## src/rtl/bit4_adder_sub_pkg.sv

```systemverilog
// Shared constants and result bundle for the 4-bit adder/subtractor.
// Optional zero flag in the top is enabled by ADDSUB_ZERO_FLAG_EN.
package bit4_adder_sub_pkg;

  localparam int ADDSUB_W = 4;

  localparam logic MODE_ADD = 1'b0;
  localparam logic MODE_SUB = 1'b1;

  typedef struct packed {
    logic                c;
    logic [ADDSUB_W-1:0] s;
    logic                v;
  } addsub_res_t;

  // Two's-complement overflow: carry into MSB differs from carry out.
  function automatic logic ovf_flag(
    input logic c_msb_in,
    input logic c_msb_out
  );
    return c_msb_in ^ c_msb_out;
  endfunction

endpackage

```

## src/rtl/bit4_adder_sub_full_adder.sv

```systemverilog
// One-bit full adder, the ripple cell of the adder/subtractor.
// Purely combinational.
module full_adder (
  input  logic a,
  input  logic b,
  input  logic cin,
  output logic sum,
  output logic cout
);

  logic p;

  // Sum and carry from propagate/generate terms.
  always_comb begin
    p    = a ^ b;
    sum  = p ^ cin;
    cout = (a & b) | (cin & p);
  end

endmodule

```

## src/rtl/bit4_adder_sub.sv

```systemverilog
// Registered 4-bit ripple adder/subtractor with carry and overflow.
// Define ADDSUB_ZERO_FLAG_EN to add a registered zero flag output Z.
module bit4_adder_sub
  import bit4_adder_sub_pkg::*;
(
  input  logic clk,
  input  logic rst,
  input  logic M,
  input  logic a0,
  input  logic a1,
  input  logic a2,
  input  logic a3,
  input  logic b0,
  input  logic b1,
  input  logic b2,
  input  logic b3,
  output logic C,
  output logic S0,
  output logic S1,
  output logic S2,
  output logic S3,
  output logic V
`ifdef ADDSUB_ZERO_FLAG_EN
  ,
  output logic Z
`endif
);

  logic [ADDSUB_W-1:0] a_vec;
  logic [ADDSUB_W-1:0] b_vec;
  logic [ADDSUB_W-1:0] bx;
  logic [ADDSUB_W-1:0] sum;
  logic [ADDSUB_W:0]   cy;
  logic                sub;

  addsub_res_t res_d;
  addsub_res_t res_q;

  // Gather operands, invert B and seed carry-in for subtract.
  always_comb begin
    sub   = (M == MODE_SUB);
    a_vec = {a3, a2, a1, a0};
    b_vec = {b3, b2, b1, b0};
    bx    = b_vec ^ {ADDSUB_W{sub}};
  end

  assign cy[0] = sub;

  for (genvar i = 0; i < ADDSUB_W; i++) begin : g_fa
    full_adder u_fa (
      .a    (a_vec[i]),
      .b    (bx[i]),
      .cin  (cy[i]),
      .sum  (sum[i]),
      .cout (cy[i+1])
    );
  end

  // Next result: sum, final carry and signed overflow.
  always_comb begin
    res_d   = '0;
    res_d.s = sum;
    res_d.c = cy[ADDSUB_W];
    res_d.v = ovf_flag(cy[ADDSUB_W-1], cy[ADDSUB_W]);
  end

  // Capture a new result every cycle; reset clears it at once.
  always_ff @(posedge clk or posedge rst) begin
    if (rst) res_q <= '0;
    else     res_q <= res_d;
  end

  assign C  = res_q.c;
  assign S0 = res_q.s[0];
  assign S1 = res_q.s[1];
  assign S2 = res_q.s[2];
  assign S3 = res_q.s[3];
  assign V  = res_q.v;

`ifdef ADDSUB_ZERO_FLAG_EN
  logic z_d;
  logic z_q;

  // Zero flag tracks the same captured sum.
  always_comb begin
    z_d = (sum == '0);
  end

  // Registered alongside the main result.
  always_ff @(posedge clk or posedge rst) begin
    if (rst) z_q <= 1'b0;
    else     z_q <= z_d;
  end

  assign Z = z_q;
`endif

endmodule

```

## config.mk

```make
export PLATFORM = ihp-sg13g2
export DESIGN_NAME = bit4_adder_sub
export DESIGN_NICKNAME = d
export VERILOG_FILES = /design/src/rtl/bit4_adder_sub_pkg.sv /design/src/rtl/bit4_adder_sub_full_adder.sv /design/src/rtl/bit4_adder_sub.sv
export SDC_FILE = /design/constraint.sdc
export NUM_CORES = 1
export LEC_CHECK = 0
export BUFFER_PORTS_ARGS = -buffer_cell sg13g2_buf_2
export CAP_MARGIN = 20
export CORE_AREA = 18 18 81 84
export CTS_CLUSTER_SIZE = 8
export DETAILED_ROUTE_END_ITERATION = 8
export DIE_AREA = 0 0 99 102
export PLACE_DENSITY = 0.4
export SLEW_MARGIN = 20
export SYNTH_ARGS = -nofsm -noshare
export SYNTH_HDL_FRONTEND = slang
export SYNTH_HIERARCHICAL = 1
export SYNTH_SLANG_ARGS = --single-unit
```

## constraint.sdc

```tcl
create_clock -name clk -period 1.3 [get_ports clk]
set_input_delay 0.26 -clock clk [delete_from_list [all_inputs] [get_ports clk]]
set_output_delay 0.26 -clock clk [all_outputs]
set_load 0.02 [all_outputs]
```

==> results.toml, run 1 <==
[finish]
nFillCells = 305
area_growth_pct = 63.9
antennaDiodeCount = 0
nets = 77
post-route-util = 0.238
multi_input_area_um2 = 314
drive_gt1_frac = 0.422
seqCellArea_um2 = 294

[sta]
slew_viol_final = 0
tns_ns = 0
setup_viol = 0
timing.final.crit_share = 0.945
drv_fanout = 0
period_needed_ns = 1.23
relSlewSlack = 0.938
clock.fmax_ghz = 0.814
final_hold_viol_count = 0
setup_ws_ns = 0.0720
rsz0062_at_grt = "true"
worstMarginPinSlew_ns = 0.155

[worst_setup_path]
cp_slowest_stage_delay_ns = 0.14
critPathMaxFanout = 4
end_kind = "flip-flop"
critPathTopFamily = "XOR/XNOR gates"
required_ns = 1.31
path_cells = "buf_16 > xor2_1 > a21oi_2 > nor2_2 > a21oi_2 > nor2_2 > a21oi_2 > nor2_2 > buf_2 > xnor2_1 > xnor2_1"
cp-start-kind = "primary input"
worst_path_max_delay_cell = "xor2_1"
criticalPathCategory = "primary input to flip-flop"
cp.arrival_ns = 1.24
critPathBufInv = 2

[logic_synthesis]
synth_area_leader_cell = "dfrbpq_1"
synth-main-ff-cell = "dfrbpq_1"
synth_nets = 43
syn_area_um2 = 582
ys_top_cells_by_area = "dfrbpq_1 50%, xnor2_1 20%, xor2_1 12%"
yosysWarnings = 7
synth_cell_type_count = 6
avgSynthCellArea_um2 = 18.2
ys_ff_latch = 6
yosys.area.top_type_share = 0.505
synthTopCellsByCount = "8 x nor2_1, 8 x xnor2_1, 6 x dfrbpq_1, 5 x xor2_1, 4 x a21oi_1"
yosysSeqAreaShare = 0.505
synthCells = 32

[die]
die_y_um = 102
die_area_mm2 = 0.0101
io_pins = 17
core_area_mm2 = 0.00401
die_w_um = 99
taps = 0
start_util = 0.145
rows = 17

[clock_network]
cts_buffers = 3
cts_htree_levels = 1
cts_sinks = 6
cts_tree = "built"
clockBufferDepth = 2
clock-root-buffer = "buf_2"
clk_pin_slew_ns = 0.03

[global_routing]
track_usage = 0.0173
grt_max_degree = 7
antenna_found_initial = 0
grt_pass1_vias = 323
grt_overflow_total = 0
grt_pass1_wl_um = 1820

[power_and_ir_drop]
p_sw_w = 0.000124
combPwrFrac = 0.300
vdd_drop_max_mv = 3.90
p_seq_frac = 0.554
power.clock.fraction = 0.146
power.total_w = 0.000560
switching_share = 0.222
p_int_w = 0.000435
leakage_nw = 192
p_per_area_mw_per_mm2 = 586

[drt]
vias_per_cell = 4.23
drc = 0
vias = 271
wl_per_cell_um = 18.8
drt-total-wl_um = 1200
drtAntennaViolNets = 0
drt_pre_antenna_iters = 2
drt_iter0_drc = 19

[flow_run]
drv_cap = 0

[worst_hold_path]
min_path_cells = 2
holdPathEnd = "S3$_DFF_PP0_"
hold_start = "a3"
hold_class = "primary input to flip-flop"

[placed_design]
portBuffers = 16
dp_hpwl_um = 1000
gp_congestion = 0.469
post-place-ws_ns = -0.126

[status]
status = "completed"
logic make-up after synthesis:
| kind of cell | after synthesis | synth area share |
|---|---|---|
| xor+xnor | 13 | 0.324 |
| simple gates | 8 | 0.0997 |
| flops | 6 | 0.505 |
| compound gates | 4 | 0.0623 |
| buf+inv | 1 | 0.00935 |
layer usage:
layer / wire length, um / share of wire / global-route usage
Metal4: 0 / 0 / 0
Metal3: 585 / 0.49 / 0.0305
Metal2: 617 / 0.51 / 0.0395
Metal5: 0 / 0 / 0
power by group through the flow:
stage               Sequential [W]  Clock (W)  Combinational, W
floorplan                 0.000340          0         0.0000561
global placement          0.000313          0          0.000150
detailed placement        0.000313          0          0.000152
CTS                       0.000310  0.0000847          0.000152
global route              0.000313  0.0000924          0.000187
finish                    0.000310  0.0000816          0.000168
how the worst max path moves through the flow:
stage / endpoint / startpoint / cells past startpoint
finish: S3$_DFF_PP0_ / M / 11
floorplan: V$_DFF_PP0_ / b0 / 10
CTS: V$_DFF_PP0_ / M / 11
detailed placement: V$_DFF_PP0_ / M / 11
global placement: V$_DFF_PP0_ / M / 11
global route: S3$_DFF_PP0_ / M / 11
sequential cells by signal, summed over array words and instances, names as in the netlist:
signal / count
S0: 1
C: 1
S1: 1
S2: 1
S3: 1
V: 1
final cells by class:
type / instances / share of cell area
clock buffer: 3 / 0.0285
timing repair buffer: 29 / 0.329
multi-input combinational: 25 / 0.329
inverter: 1 / 0.00570
sequential: 6 / 0.308
cells in the final DEF, fill, tap and decap left out, types with 2 or more instances in the layout:
cell type,count
buf_2,18
xnor2_1,8
nor2_2,4
buf_16,2
a21oi_2,3
nor2_1,4
xor2_1,5
buf_1,12
dfrbpq_1,6
repair_timing:
action                     4_1_cts  5_1_grt
hold buffers                     0        0
hold endpoints to repair         0        0
setup endpoints to repair        0        3
resized for setup                0        9
setup buffers                    0        4
per-stage QoR:
| step | hold WS (ns) | instances | cell area (um2) |
|---|---|---|---|
| floorplan | 0.344 | 32 | 593 |
| finish | 0.279 | 64 | 954 |
| global route | 0.283 | 64 | 954 |
| global placement | 0.422 | 57 | 804 |
| detailed placement | 0.422 | 57 | 804 |
| CTS | 0.273 | 60 | 831 |
(Power assumes the default switching activity.)
==> run 2, diff against run 1 <==
==> constraint.sdc (replaced) <==
create_clock -name clk -period 1.05 [get_ports clk]
set_input_delay 0.21 -clock clk [delete_from_list [all_inputs] [get_ports clk]]
set_output_delay 0.21 -clock clk [all_outputs]
set_load 0.02 [all_outputs]
==> results.toml, run 2 (synthesis results as in run 1) <==
[status]
status = "complete, but fails checks"
failed_checks = "negative setup slack"

[die]
die_w_um = 99
core_area_mm2 = 0.00401
rows = 17
die_y_um = 102
start_util = 0.145
taps = 0
die_area_mm2 = 0.0101
io_pins = 17

[finish]
multi_input_area_um2 = 319
nets = 75
antennaDiodeCount = 0
final_cell_mix = "18 x buf_2, 10 x buf_1, 8 x xnor2_1"
drive_gt1_frac = 0.452
nFillCells = 302
area_growth_pct = 58.6
final_common_cell = "buf_2"
seqCellArea_um2 = 294

[power_and_ir_drop]
p_int_w = 0.000532
p_per_area_mw_per_mm2 = 741
power.total_w = 0.000684
vdd_drop_max_mv = 0.627
p_seq_frac = 0.560
combPwrFrac = 0.289
p_sw_w = 0.000152
leakage_nw = 196
switching_share = 0.222
power.clock.fraction = 0.151

[sta]
hold_ws_ns = 0.221
final_hold_viol_count = 0
setup_ws_ns = -0.124
clock.fmax_ghz = 0.852
setup_viol = 2
timing.final.crit_share = 1.12
relSlewSlack = 0.938
drv_fanout = 0
worstMarginPinSlew_ns = 0.156
period_needed_ns = 1.17
slew_viol_final = 0
rsz0062_at_grt = "true"

[global_routing]
grt_pass1_wl_um = 1750
antenna_found_initial = 0
grt_pass1_vias = 317
grt_overflow_total = 0
track_usage = 0.0170
grt_max_degree = 7

[placed_design]
post-place-ws_ns = -0.309
gp_congestion = 0.454
dp_hpwl_um = 907
portBuffers = 16

[worst_setup_path]
critPathMaxFanout = 4
criticalPathCategory = "primary input to flip-flop"
required_ns = 1.07
cp-start-kind = "primary input"
end_kind = "flip-flop"
cp.arrival_ns = 1.19

[clock_network]
clk_pin_slew_ns = 0.04
cts_sinks = 6
cts_htree_levels = 1
cts_tree = "built"
clock-root-buffer = "buf_2"
cts_buffers = 3
clockBufferDepth = 2

[drt]
drt_pre_antenna_iters = 4
wl_per_cell_um = 17.1
drtAntennaViolNets = 0
drt-total-wl_um = 1060
vias = 254
vias_per_cell = 4.10
drt_iter0_drc = 13
drc = 0

[flow_run]
drv_cap = 0

[worst_hold_path]
hold_class = "primary input to flip-flop"
run 2: cell types whose count changed in the layout (fill, tap and decap cells not counted):
cell	previous run	this run
buf_1	12	10
a21oi_1	1	0
a21oi_2	3	4
buf_16	2	1
buf_8	0	1
run 2: path summary, 6_finish.rpt:
| kind | from | end | slack [ns] | depth (start not counted) |
|---|---|---|---|---|
| max | M | S3$_DFF_PP0_ | -0.12 | 11 |
| min | a1 | S1$_DFF_PP0_ | 0.22 | 2 |
| max in group asynchronous | rst | S3$_DFF_PP0_ | 0.65 | 2 |
| min in group asynchronous | rst | S1$_DFF_PP0_ | 0.38 | 2 |
run 2: routing by layer:
metal / track usage / part of all wire / routed length (um)
Metal2: 0.0465 / 0.56 / 593
Metal3: 0.0238 / 0.43 / 452
Metal4: 0 / 0.014 / 15
Metal5: 0 / 0 / 0
run 2: final cells by class:
type,count,area share
Sequential cell,6,0.318
Timing Repair Buffer,27,0.301
Clock buffer,3,0.0295
Inverter,1,0.00589
Multi-Input combinational cell,25,0.346
run 2: critical path, stage by stage:
cell	delay, ns
buf_16	0.05
xor2_1	0.15
a21oi_2	0.09
nor2_2	0.08
a21oi_2	0.07
nor2_2	0.08
a21oi_2	0.07
nor2_2	0.09
buf_1	0.09
xnor2_1	0.09
xnor2_1	0.10
run 2: power by group through the flow:
stage / logic (W) / clock network [W] / registers [W]
3_5_place_dp: 0.000186 / 0 / 0.000386
2_1_floorplan: 0.0000720 / 0 / 0.000421
6_report: 0.000197 / 0.000103 / 0.000383
3_3_place_gp: 0.000186 / 0 / 0.000386
5_1_grt: 0.000221 / 0.000109 / 0.000387
4_1_cts: 0.000207 / 0.000106 / 0.000383
run 2: per-stage QoR:
| stage | util | std cells | instance area (um2) | setup TNS, ns |
|---|---|---|---|---|
| floorplan | - | 32 | 604 | -0.425 |
| global placement | 0.204 | 57 | 816 | -0.833 |
| detailed placement | 0.204 | 57 | 816 | -0.894 |
| finish | 0.230 | 62 | 924 | -0.197 |
| CTS | 0.237 | 67 | 949 | -0.383 |
| global route | 0.230 | 62 | 924 | -0.530 |
run 2: what timing repair did:
| item | in CTS | in global routing |
|---|---|---|
| hold buffers | 0 | 0 |
| setup endpoints to repair | 3 | 5 |
| pin swaps | 8 | 10 |
| setup buffers | 7 | 1 |
| cloned | 0 | 0 |
| resized for setup | 4 | 2 |
